==> config.mk <==
export PLATFORM = ihp-sg13g2
export DESIGN_NAME = pipe_execute
export DESIGN_NICKNAME = d
export VERILOG_FILES = /design/src/rtl/pipe_execute.sv
export SDC_FILE = /design/constraint.sdc
export NUM_CORES = 1
export LEC_CHECK = 0
export ABC_AREA = 1
export CAP_MARGIN = 20
export CORE_UTILIZATION = 43
export CTS_CLUSTER_SIZE = 7
export DETAILED_ROUTE_END_ITERATION = 8
export DONT_BUFFER_PORTS = 1
export PLACE_DENSITY = 0.61
export SYNTH_ARGS = -nofsm -noshare
export SYNTH_HDL_FRONTEND = slang
export SYNTH_SLANG_ARGS = --single-unit
==> constraint.sdc <==
create_clock -name clk_i -period 5.15 [get_ports clk_i]
set_input_delay 1.03 -clock clk_i [delete_from_list [all_inputs] [get_ports clk_i]]
set_output_delay 1.03 -clock clk_i [all_outputs]
set_load 0.005 [all_outputs]
==> src/rtl/pipe_execute.sv <==
// Execute stage: single-cycle ALU plus iterative shift-add multiply and restoring
// divide (one bit per cycle), with valid/ready handshakes on input and output.
module pipe_execute #(
  parameter int XLEN = 32,
  parameter int OP_W = 6
) (
  input  logic            clk_i,
  input  logic            rst_i,
  input  logic            flush_i,
  input  logic            in_valid_i,
  output logic            in_ready_o,
  input  logic            alub_sel_i,
  input  logic [OP_W-1:0] alu_op_i,
  input  logic [XLEN-1:0] A_i,
  input  logic [XLEN-1:0] rD2_i,
  input  logic [XLEN-1:0] ext_i,
  output logic            out_valid_o,
  input  logic            out_ready_i,
  output logic [XLEN-1:0] C_o,
  output logic            eq_o,
  output logic            lt_o,
  output logic            ltu_o
);

  localparam int SH_W  = $clog2(XLEN);
  localparam int CNT_W = $clog2(XLEN) + 1;

  localparam logic [OP_W-1:0] OP_ADD  = OP_W'(0);
  localparam logic [OP_W-1:0] OP_SUB  = OP_W'(1);
  localparam logic [OP_W-1:0] OP_AND  = OP_W'(2);
  localparam logic [OP_W-1:0] OP_OR   = OP_W'(3);
  localparam logic [OP_W-1:0] OP_XOR  = OP_W'(4);
  localparam logic [OP_W-1:0] OP_SLL  = OP_W'(5);
  localparam logic [OP_W-1:0] OP_SRL  = OP_W'(6);
  localparam logic [OP_W-1:0] OP_SRA  = OP_W'(7);
  localparam logic [OP_W-1:0] OP_MUL  = OP_W'(8);
  localparam logic [OP_W-1:0] OP_DIVU = OP_W'(9);
  localparam logic [OP_W-1:0] OP_REMU = OP_W'(10);

  typedef enum logic { IDLE, BUSY } state_e;
  typedef enum logic [1:0] { IT_MUL, IT_DIVU, IT_REMU } iter_e;

  state_e           state_q;
  iter_e            iter_q;
  logic [CNT_W-1:0] cnt_q;
  logic [XLEN-1:0]  wa_q, wb_q, acc_q;
  logic [XLEN-1:0]  wa_d, wb_d, acc_d;
  logic             peq_q, plt_q, pltu_q;
  logic [XLEN-1:0]  c_q;
  logic             eq_q, lt_q, ltu_q, valid_q;

  logic [XLEN-1:0]  b_op, alu_res, iter_res;
  logic [SH_W-1:0]  shamt;
  logic             eq_in, lt_in, ltu_in, is_iter;
  iter_e            iter_in;
  logic [XLEN:0]    rem_sh, rem_diff;
  logic             accept, last_iter;

  // Gated by reset so the block never advertises readiness while held in reset.
  assign in_ready_o = !rst_i && (state_q == IDLE) && (!valid_q || out_ready_i);
  assign accept     = in_valid_i && in_ready_o && !flush_i;
  assign last_iter  = (cnt_q == CNT_W'(1));

  // NOTE: every signal gets a default before the case so no latch is inferred.
  always_comb begin
    b_op    = alub_sel_i ? ext_i : rD2_i;
    shamt   = b_op[SH_W-1:0];
    eq_in   = (A_i == b_op);
    lt_in   = ($signed(A_i) < $signed(b_op));
    ltu_in  = (A_i < b_op);
    alu_res = '0;
    is_iter = 1'b0;
    iter_in = IT_MUL;
    case (alu_op_i)
      OP_ADD:  alu_res = A_i + b_op;
      OP_SUB:  alu_res = A_i - b_op;
      OP_AND:  alu_res = A_i & b_op;
      OP_OR:   alu_res = A_i | b_op;
      OP_XOR:  alu_res = A_i ^ b_op;
      OP_SLL:  alu_res = A_i << shamt;
      OP_SRL:  alu_res = A_i >> shamt;
      OP_SRA:  alu_res = $signed(A_i) >>> shamt;
      OP_MUL:  begin is_iter = 1'b1; iter_in = IT_MUL;  end
      OP_DIVU: begin is_iter = 1'b1; iter_in = IT_DIVU; end
      OP_REMU: begin is_iter = 1'b1; iter_in = IT_REMU; end
      default: alu_res = '0;
    endcase
  end

  // MUL: wa = shifted multiplicand, wb = multiplier, acc = product.
  // DIV: wa = divisor, wb = dividend shifting into quotient, acc = remainder.
  // A zero divisor naturally yields all-ones quotient and remainder = dividend.
  always_comb begin
    wa_d     = wa_q;
    wb_d     = wb_q;
    acc_d    = acc_q;
    rem_sh   = {acc_q, wb_q[XLEN-1]};
    rem_diff = rem_sh - {1'b0, wa_q};
    if (iter_q == IT_MUL) begin
      acc_d = acc_q + (wb_q[0] ? wa_q : '0);
      wa_d  = wa_q << 1;
      wb_d  = wb_q >> 1;
    end else if (!rem_diff[XLEN]) begin
      acc_d = rem_diff[XLEN-1:0];
      wb_d  = {wb_q[XLEN-2:0], 1'b1};
    end else begin
      acc_d = rem_sh[XLEN-1:0];
      wb_d  = {wb_q[XLEN-2:0], 1'b0};
    end
    iter_res = (iter_q == IT_DIVU) ? wb_d : acc_d;
  end

  // NOTE: sequential state uses non-blocking assignments only.
  always_ff @(posedge clk_i or posedge rst_i) begin
    if (rst_i) begin
      state_q <= IDLE;
      iter_q  <= IT_MUL;
      cnt_q   <= '0;
      wa_q    <= '0;
      wb_q    <= '0;
      acc_q   <= '0;
      peq_q   <= 1'b0;
      plt_q   <= 1'b0;
      pltu_q  <= 1'b0;
      c_q     <= '0;
      eq_q    <= 1'b0;
      lt_q    <= 1'b0;
      ltu_q   <= 1'b0;
      valid_q <= 1'b0;
    end else if (flush_i) begin
      state_q <= IDLE;
      cnt_q   <= '0;
      valid_q <= 1'b0;
    end else if (state_q == IDLE) begin
      if (accept && is_iter) begin
        state_q <= BUSY;
        iter_q  <= iter_in;
        cnt_q   <= CNT_W'(XLEN);
        wa_q    <= (iter_in == IT_MUL) ? A_i : b_op;
        wb_q    <= (iter_in == IT_MUL) ? b_op : A_i;
        acc_q   <= '0;
        peq_q   <= eq_in;
        plt_q   <= lt_in;
        pltu_q  <= ltu_in;
        valid_q <= 1'b0;
      end else if (accept) begin
        c_q     <= alu_res;
        eq_q    <= eq_in;
        lt_q    <= lt_in;
        ltu_q   <= ltu_in;
        valid_q <= 1'b1;
      end else if (valid_q && out_ready_i) begin
        valid_q <= 1'b0;
      end
    end else begin
      wa_q  <= wa_d;
      wb_q  <= wb_d;
      acc_q <= acc_d;
      cnt_q <= cnt_q - CNT_W'(1);
      if (last_iter) begin
        state_q <= IDLE;
        c_q     <= iter_res;
        eq_q    <= peq_q;
        lt_q    <= plt_q;
        ltu_q   <= pltu_q;
        valid_q <= 1'b1;
      end
    end
  end

  assign out_valid_o = valid_q;
  assign C_o         = c_q;
  assign eq_o        = eq_q;
  assign lt_o        = lt_q;
  assign ltu_o       = ltu_q;

endmodule

=== After elaboration in Yosys (flattened, before gate mapping) ===
Cells that the tools add are included.

* Shift operators: 3
* Multiplexer cells: 48
* Magnitude comparators: 2
* Reductions and logical operators: 23
* Eq/ne operators: 17
* Add/subtract/negate cells: 5
* Bitwise logic cells: 5

{| class="wikitable"
|+ Operators by type and width
! kind !! count
|-
| two-way mux 32 bit || 19
|-
| case mux 32 bit (8 select lines) || 1
|-
| adder 32 bit || 2
|-
| less-than comparator 32 bit || 2
|-
| subtractor 33 x 32 -> 33 bit || 1
|-
| bitwise AND 32 bit || 1
|-
| == test 32 bit || 1
|-
| bitwise OR 32 bit || 1
|-
| << shifter 32 x 5 -> 32 bit || 1
|-
| >> shifter 32 x 5 -> 32 bit || 1
|-
| >>> shifter 32 x 5 -> 32 bit || 1
|-
| subtractor 32 bit || 1
|-
| bitwise XOR 32 bit || 1
|-
| == test 6 x 3 -> 1 bit, second input constant || 4
|-
| two-way mux 1 bit || 24
|-
| == test 6 x 4 -> 1 bit, second input constant || 3
|-
| two-way mux 6 bit || 3
|-
| == test 6 x 1 -> 1 bit, second input constant || 2
|-
| == test 6 x 2 -> 1 bit, second input constant || 2
|-
| logical AND 1 bit || 6
|-
| logical NOT 6 bit || 1
|-
| AND reduction 3 bit || 2
|-
| subtractor 6 x 1 -> 6 bit, second input constant || 1
|-
| nonzero test 5 bit || 1
|-
| 14 further kinds || 21
|}

* Output and inout port bits: 37
* Register bits after elaboration: 144
* Word-level logic and storage cells: 117
* Input port bits: 108

=== Depth between registers and ports, before layout ===
Gate-level depths: netlist of run 1.

* Depth after elaboration: 9
* Mapped depth: 55
* Depth with buffers taken out: 53

=== Least setup slack after synthesis of run 1 ===
OpenSTA, ideal clock, no wires.

* Path kind: input port to flip-flop
* Start: in alub_sel_i
* End: reg c_q[30] (netlist: C_o[30])
* Slack: 1.161 ns
* Required time: 5.028 ns
* Stages on the path: 50
* Path buffers: 4
* Arrival: 3.867 ns
* Library setup time: 0.122 ns
* Cell sequence: buf_8 nand2_1 inv_1 a21oi_1 buf_16 inv_1 buf_16 nand2_1 nand3_1 nand2_2 nand2_2 nand2_1 nand2_2 nand2_2 nand2_2 nand2_2 nand2_1 nand2_2 (+14 left out) nand2_1 nand2_2 nand2_2 nand2_2 nand2_1 nand2_2 nand2_2 nand2_2 nand2_2 o21ai_1 buf_4 nand2_1 nand2_1 nand2_1 nand3_1 nand3_1 a21oi_1 a21oi_2

* Longest elaborated chain between the ends: 6
* Elaborated cells on any way between the ends: 13
* Classes of those cells: add/sub: 2; shift: 3; mux: 5; bitwise: 3

{| class="wikitable"
|+ RTL lines
! what !! line !! text
|-
| start, declared || 12 || <nowiki>input logic alub_sel_i,</nowiki>
|-
| two-way mux 32 bit (*) || 66 || <nowiki>b_op = alub_sel_i ? ext_i : rD2_i;</nowiki>
|-
| subtractor 32 bit, or another cell as far along || 76 || <nowiki>OP_SUB: alu_res = A_i - b_op;</nowiki>
|-
| case mux 32 bit (8 select lines) (*) || 74 || <nowiki>case (alu_op_i)</nowiki>
|-
| two-way mux 32 bit (*) || 146 || <nowiki>end else if (accept) begin</nowiki>
|-
| two-way mux 32 bit (*) || 135 || <nowiki>if (accept && is_iter) begin</nowiki>
|-
| two-way mux 32 bit (*) || 134 || <nowiki>end else if (state_q == IDLE) begin</nowiki>
|-
| end signal, assigned || 147 || <nowiki>c_q <= alu_res;</nowiki>
|-
| end signal, assigned || 162 || <nowiki>c_q <= iter_res;</nowiki>
|-
| end, declared || 49 || <nowiki>logic [XLEN-1:0] c_q;</nowiki>
|}

Every way passes the cells marked *; elsewhere a longest branch is shown, timed or not. The select of a mux whose other input is x is not followed.
A chain may end at the register's enable or synchronous reset.

=== Final worst setup path of run 1 ===
Same ends and word-level chain as after synthesis.

==> impl_summary.txt, run 1 <==
----------------------------------------------------
[Synthesis]
  Most frequently used cell type in the post-synthesis netlist ... sg13g2_a21oi_1
  Most instantiated cells after synthesis ... 455 x sg13g2_a21oi_1, 450 x sg13g2_nand2_1, 370 x sg13g2_o21ai_1
  Warning count from the yosys run ... 1
  Synth area leaders ... sg13g2_dfrbpq_1 20%, sg13g2_a21oi_1 12%, sg13g2_o21ai_1 9.4%, sg13g2_nand2_1 9.2%, sg13g2_nor2_1 6.4%
  Post-synthesis average cell area ... 11.2 um^2
  Number of nets produced by synthesis ... 3,294
  Fraction of synthesized cell area taken by the top area cell type ... 0.198
  Share of synthesized area occupied by flip-flops and latches ... 0.198
  Number of flip-flops and latches in the synthesized netlist ... roughly 140
  Cells after synthesis ... 3,186
  Cell area after synthesis ... roughly 36,000 um^2
  Synth area leader ... sg13g2_dfrbpq_1
  Number of different library cells in the post-synthesis netlist ... 40
  Post-synth top flop ... sg13g2_dfrbpq_1

[Setup path]
  Register-to-Register Setup Slack ... 910 ps
  Startpoint type of the worst setup path ... input port
  Required time of the critical path ... ~5300 ps
  Library cell appearing most often on the critical path ... sg13g2_nand2_2
  Largest fanout on the critical path ... 34
  Highest-delay cell along the critical path ... sg13g2_a21oi_1
  Endpoint arrival time on the critical path ... 4610 ps
  Critical register-to-register path startpoint ... wa_q[1]
  Largest stage delay on the critical path ... 360 ps
  R2R depth ... 42
  Worst Setup End Kind ... register
  Startpoint-to-endpoint class of the critical path ... in -> reg
  Critical Path Source ... alub_sel_i
  Critical register-to-register path endpoint ... C_o[16]
  Crit path capture ... C_o[30]

[Placed design]
  Routability-driven placement congestion ratio ... 0.640
  Detail Placement HPWL ... 90,600 um
  IO buf count ... 0

[Clock network]
  Worst-skew pair later-pin latency ... 300 ps
  Maximum buffer depth of the clock tree ... 3
  Number of hold buffers added after cts ... 0
  CTS buffer count ... 49
  Number of instances resized during post-cts repair ... 0
  H-tree Lvls ... 5
  Root buffer selected by CTS ... sg13g2_buf_16
  Post-CTS Setup Inserts ... 0
  CTS tree ... done
  CTS sink count ... ~140
  Clock transition at path regs ... 20 ps

[Global routing]
  Global-route wire length before repair ... 158,000 um
  Vias in the first global route ... 21.5k
  Aggregate global routing overflow ... 0
  Initial antenna violation count ... 0
  GRT Util Overall ... 0.132
  Maximum number of pins on one net before global-route repair ... 35

[STA]
  Period utilization ... 0.862
  Number of max-fanout violations in the final report ... 1
  Worst slew slack as a fraction of its limit ... 0.800
  Max Freq ... ~230 MHz
  RSZ-0062 raised after global routing ... no
  Count of pins over their slew limit ... 0
  Final TNS setup ... 0 ps
  Number of hold violations in the final report ... 0
  Worst Tran Pin Value ... approximately 500 ps
  Post-Route Skew ... 18.7 ps
  Fin crit period ... 4440 ps
  Final hold slack ... 303 ps
  Setup-failing EPs final ... 0

[Routing]
  Per-cell via count in the routed design ... between 7 and 8
  Detailed-route via count ... about 23k
  Iteration-0 DRC count of the detailed router ... 2,085
  Final WL ... 108,000 um
  Post-detailed-route count of antenna-violating nets ... 0
  Detailed-router iteration count before antenna repair ... 6
  WL per Instance ... roughly 33 um
  DRC violations left ... 0

[Power and ir drop]
  Leakage ... ~3000 nW
  Pwr per Cell Area ... 166 nW/um^2
  VDD IR-drop max ... 5.78 mV

[Final layout]
  Total Nets Final ... ~3.3k
  Layout fillers ... 5,381
  Total inserted antenna cells ... 0
  Share of layout cells above drive strength 1 ... 0.0872
  Multi-input gate area in the final layout ... 21,800 um^2
  Area growth from synthesis to layout ... -0.870%
  Seq. cell area ... ~7100 um^2

[Floorplan]
  Core outline area ... 81,500 um^2
  Die span in y ... 323 um
  Chip Width ... 323 um
  Die area ... 104,000 um^2
  Row cnt ... 75
  Tap cell count ... 0
  Effective utilization at floorplan ... 0.438
  Count of pins on the block boundary ... 145

[Min path]
  Path type of the worst min-delay path ... reg -> reg

[Outcome]
  Run status ... finished, violations left
  Failing checks ... max-fanout violations

[Run]
  Count of max-cap constraint violations ... 0

----------------------------------------------------
layout make-up:
class	count	area share
sequential	144	0.200
timing repair buffer	252	0.0517
multi-input combinational	2402	0.618
inverter	382	0.0656
clock buffer	49	0.0629
clock inverter	16	0.00246
stage by stage:
stage | power [mW] | instance area, um^2 | utilization | setup slack [ps] | std cells
2_1_floorplan | 3.67 | 35700 | - | 1160 | 3186
3_3_place_gp | 3.87 | 33000 | 0.405 | 675 | 3180
3_5_place_dp | 3.91 | 33000 | 0.405 | 512 | 3180
4_1_cts | 5.82 | 35400 | 0.434 | 800 | 3245
5_1_grt | 6.15 | 35400 | 0.434 | 415 | 3245
6_report | 5.87 | 35400 | 0.434 | 709 | 3245
state kept, by name, indices dropped and copies added (netlist names):
name / flops
wa_q: 32
acc_q: 32
wb_q: 32
peq_q: 1
state_q: 1
out_valid_o: 1
ltu_o: 1
eq_o: 1
iter_q: 2
lt_o: 1
pltu_q: 1
cnt_q: 6
plt_q: 1
C_o: 32
where the power goes:
group	internal, mW	switching, mW
logic	0.652	1.33
registers	1.82	0.168
clock network	1.39	0.513
worst min-delay path by stage:
stage                          from         to  slack [ps]  depth (start not counted)
after floorplan            cnt_q[2]   cnt_q[2]         280                          2
after global placement     cnt_q[2]   cnt_q[2]         290                          2
after detailed placement      peq_q      peq_q         300                          2
after CTS                 acc_q[27]  acc_q[27]         300                          2
after global routing         pltu_q     pltu_q         330                          2
final                     acc_q[27]  acc_q[27]         300                          2
worst max-delay path, delay by kind of cell:
| kind | cells | cell delay (ps) |
|---|---|---|
| buffers and inverters | 3 | 340 |
| AO/OA/AOI/OAI | 4 | 760 |
| AND/OR/NAND/NOR | 39 | 2470 |
placed cells by master (no fill, tap or decap), drive strengths merged:
cell type,netlist,layout
a21o,20,20
a21oi,480,480
a221oi,36,36
a22oi,77,77
and2,12,12
and3,3,3
buf,253,301
dfrbpq,144,144
inv,382,398
mux2,24,24
nand2,549,549
nand2b,64,64
nand3,197,197
nand3b,23,23
nand4,22,22
nor2,352,352
nor2b,35,35
nor3,81,81
nor4,12,12
o21ai,370,370
or2,1,1
xnor2,36,36
xor2,8,8
per-layer routing:
metal / global-route usage / wire length, um / up-vias
Metal5: 0 / 293 / -
Metal2: 0.310 / 48100 / 10912
Metal1: - / - / 10785
Metal3: 0.207 / 47100 / 1450
Metal4: 0.0200 / 12400 / 61
logic make-up after synthesis:
logic type / count (synthesis) / share of synthesized area
mux: 24 / 0.0123
buf+inv: 640 / 0.190
compound gates: 983 / 0.265
simple gates: 1351 / 0.317
xor+xnor: 44 / 0.0179
flops: 144 / 0.198
(Power assumes the default switching activity.)
==> run 2: changes to the inputs <==
--- a/config.mk
+++ b/config.mk
@@ -7,6 +7,7 @@
 export LEC_CHECK = 0
 export ABC_AREA = 1
 export CAP_MARGIN = 20
+export CORE_ASPECT_RATIO = 1.75
 export CORE_UTILIZATION = 43
 export CTS_CLUSTER_SIZE = 7
 export DETAILED_ROUTE_END_ITERATION = 8
==> run 2 against run 1 <==
- the flow still finishes with violations (max-fanout violations)
- worst hold slack better by 1.4 ps
- maximum frequency up 0.40%
- register-to-register slack better by 50 ps
- die area up 0.76%
- non-clock buffer count up 1
- flip-flop and latch count unchanged
- final area about the same
- clock skew down 6.7 ps
- combinational power about the same
- count of clock-buffer cells in the layout unchanged
- critical path type unchanged
- critical endpoint is now C_o[26]
==> impl_summary.txt, run 2 (synthesis gave the netlist of run 1 again) <==
----------------------------------------------------
[Routing]
  Iteration-0 DRC count of the detailed router ... 2,684 (was 2,085)
  Detailed-router iteration count before antenna repair ... 5 (was 6)
  Post-detailed-route count of antenna-violating nets ... 0 (unchanged)
  Detailed-route via count ... 23.5k (was 23.2k)
  Per-cell via count in the routed design ... 7.24 (was 7.15)
  DRC violations left ... 0 (unchanged)
  WL per Instance ... 33.9 um (was 33.3 um)
  Final WL ... 110,000 um (was 108,000 um)

[Final layout]
  Total inserted antenna cells ... 0 (unchanged)
  Most frequent standard cell in the layout excluding fill and tap cells ... sg13g2_a21oi_1 (unchanged)
  Share of layout cells above drive strength 1 ... 0.0875 (was 0.0872)
  Final instance area ... 35,400 um^2 (about the same)
  Count of placed standard cells in the final layout, fillers left out ... 3,246 (was 3,245)
  Layout fillers ... 5,426 (was 5,381)
  Final core utilization ... 0.430 (was 0.434)
  Area growth from synthesis to layout ... -0.844% (was -0.870%)
  Total Nets Final ... 3,340 (was 3,339)
  Leading cell types in the layout, fill and taps excluded ... 455 x sg13g2_a21oi_1, 450 x sg13g2_nand2_1, 370 x sg13g2_o21ai_1, 333 x sg13g2_inv_1, 316 x sg13g2_nor2_1 (unchanged)

[STA]
  Worst slew slack as a fraction of its limit ... 0.717 (was 0.800)
  Number of max-fanout violations in the final report ... 1 (unchanged)
  Smallest setup slack after layout ... 726 ps (was 709 ps)
  Period utilization ... 0.859 (was 0.862)
  Count of pins over their slew limit ... 0 (unchanged)
  Number of hold violations in the final report ... 0 (unchanged)
  Max Freq ... 226 MHz (was 225 MHz)
  Worst Tran Pin Value ... 710 ps (was 500 ps)
  RSZ-0062 raised after global routing ... no (unchanged)
  Post-Route Skew ... 12.0 ps (was 18.7 ps)
  Final TNS setup ... 0 ps (unchanged)
  Final hold slack ... 304 ps (was 303 ps)
  Fin crit period ... 4420 ps (was 4440 ps)
  Setup-failing EPs final ... 0 (unchanged)

[Outcome]
  Run status ... finished, violations left (unchanged)
  Failing checks ... max-fanout violations (unchanged)

[Global routing]
  Vias in the first global route ... 20.9k (was 21.5k)
  Global-route wire length before repair ... 159,000 um (was 158,000 um)
  Initial antenna violation count ... 0 (unchanged)
  Aggregate global routing overflow ... 0 (unchanged)
  Maximum number of pins on one net before global-route repair ... 35 (unchanged)
  GRT Util Overall ... 0.134 (was 0.132)

[Floorplan]
  Chip Width ... 253 um (was 323 um)
  Die area ... 105,000 um^2 (was 104,000 um^2)
  Core outline area ... 82,200 um^2 (was 81,500 um^2)
  Count of pins on the block boundary ... 145 (unchanged)
  Effective utilization at floorplan ... 0.434 (was 0.438)
  Tap cell count ... 0 (unchanged)
  Die span in y ... 416 um (was 323 um)
  Row cnt ... 100 (was 75)

[Clock network]
  CTS sink count ... 144 (unchanged)
  Maximum buffer depth of the clock tree ... 3 (unchanged)
  Worst-skew pair later-pin latency ... 300 ps (about the same)
  Clock transition at path regs ... 20 ps (about the same)
  Root buffer selected by CTS ... sg13g2_buf_16 (unchanged)
  Number of instances resized during post-cts repair ... 0 (unchanged)
  CTS buffer count ... 49 (unchanged)
  H-tree Lvls ... 5 (unchanged)
  CTS tree ... done (unchanged)
  Number of hold buffers added after cts ... 0 (unchanged)
  Post-CTS Setup Inserts ... 0 (unchanged)

[Setup path]
  Required time of the critical path ... 5320 ps (was 5310 ps)
  Startpoint type of the worst setup path ... input port (unchanged)
  Library cell appearing most often on the critical path ... sg13g2_nand2_2 (unchanged)
  Worst Setup End Kind ... register (unchanged)
  Largest stage delay on the critical path ... 400 ps (was 360 ps)
  Startpoint-to-endpoint class of the critical path ... in -> reg (unchanged)
  Highest-delay cell along the critical path ... sg13g2_o21ai_1 (was sg13g2_a21oi_1)
  Endpoint arrival time on the critical path ... 4590 ps (was 4610 ps)
  Largest fanout on the critical path ... 8 (was 34)

[Placed design]
  Worst setup slack before clock tree synthesis ... 514 ps (was 512 ps)
  Detail Placement HPWL ... 94,100 um (was 90,600 um)
  Count of placed standard cells including taps ... 3,181 (was 3,180)
  IO buf count ... 0 (unchanged)
  Post-Place Cell Area ... 33,100 um^2 (was 33,000 um^2)
  Routability-driven placement congestion ratio ... 0.860 (was 0.640)

[Run]
  Count of max-cap constraint violations ... 0 (unchanged)

[Power and ir drop]
  Switching fraction of total power ... 0.344 (was 0.342)
  Leakage ... 3060 nW (was 3020 nW)
  Fraction of power consumed by the clock network ... 0.324 (about the same)
  Combinational fraction of design power ... 0.339 (was 0.337)
  Total net switching power ... 2.02 mW (was 2.01 mW)
  Pwr per Cell Area ... 166 nW/um^2 (about the same)
  Pwr Total ... 5.88 mW (was 5.87 mW)
  VDD IR-drop max ... 4.49 mV (was 5.78 mV)
  Sequential share of power ... 0.337 (was 0.338)
  Cell Int Power ... 3.85 mW (about the same)

[Min path]
  Path type of the worst min-delay path ... reg -> reg (unchanged)

----------------------------------------------------
## run 2: cell types whose count changed in the layout (fill, tap and decap cells not counted)
cell | previous run | this run
sg13g2_buf_2 | 0 | 1
## run 2: final cells by class
type,count,area (um^2),share of cell area
multi-input combinational,2402,21800,0.618
inverter,382,2320,0.0656
clock buffer,49,2220,0.0629
timing repair buffer,253,1840,0.0520
clock inverter,16,87.1,0.00246
sequential,144,7050,0.199
## run 2: path summary, 6_finish.rpt
check | start | to | slack, ps | cells past startpoint
setup / recovery | rD2_i[0] | C_o[26] | 730 | 35
hold / removal | peq_q | peq_q | 300 | 2
setup reg to reg | wa_q[1] | C_o[27] | 960 | 44
hold reg to reg | peq_q | peq_q | 300 | 2
max in group asynchronous | rst_i | acc_q[27] | 3000 | 5
min in group asynchronous | rst_i | acc_q[5] | 1040 | 1
## run 2: worst max-delay path, delay by kind of cell
| family | cells | cell delay (ps) |
|---|---|---|
| simple gates | 21 | 1770 |
| buf+inv | 2 | 120 |
| compound gates | 12 | 1680 |
## run 2: power groups by stage
stage | combinational [mW] | sequential [mW] | clock, mW
after floorplan | 1.75 | 1.91 | 0
after global placement | 1.90 | 1.99 | 0
after detailed placement | 1.94 | 2.00 | 0
after CTS | 1.95 | 1.99 | 1.90
after global routing | 2.19 | 2.01 | 1.96
final | 2.00 | 1.98 | 1.90
## run 2: layer usage
metal / wire length [um] / up-vias / GRT usage
Metal5: 402 / - / 0
Metal4: 19600 / 93 / 0.0442
Metal3: 39400 / 1820 / 0.166
Metal2: 50700 / 10782 / 0.354
Metal1: - / 10808 / -
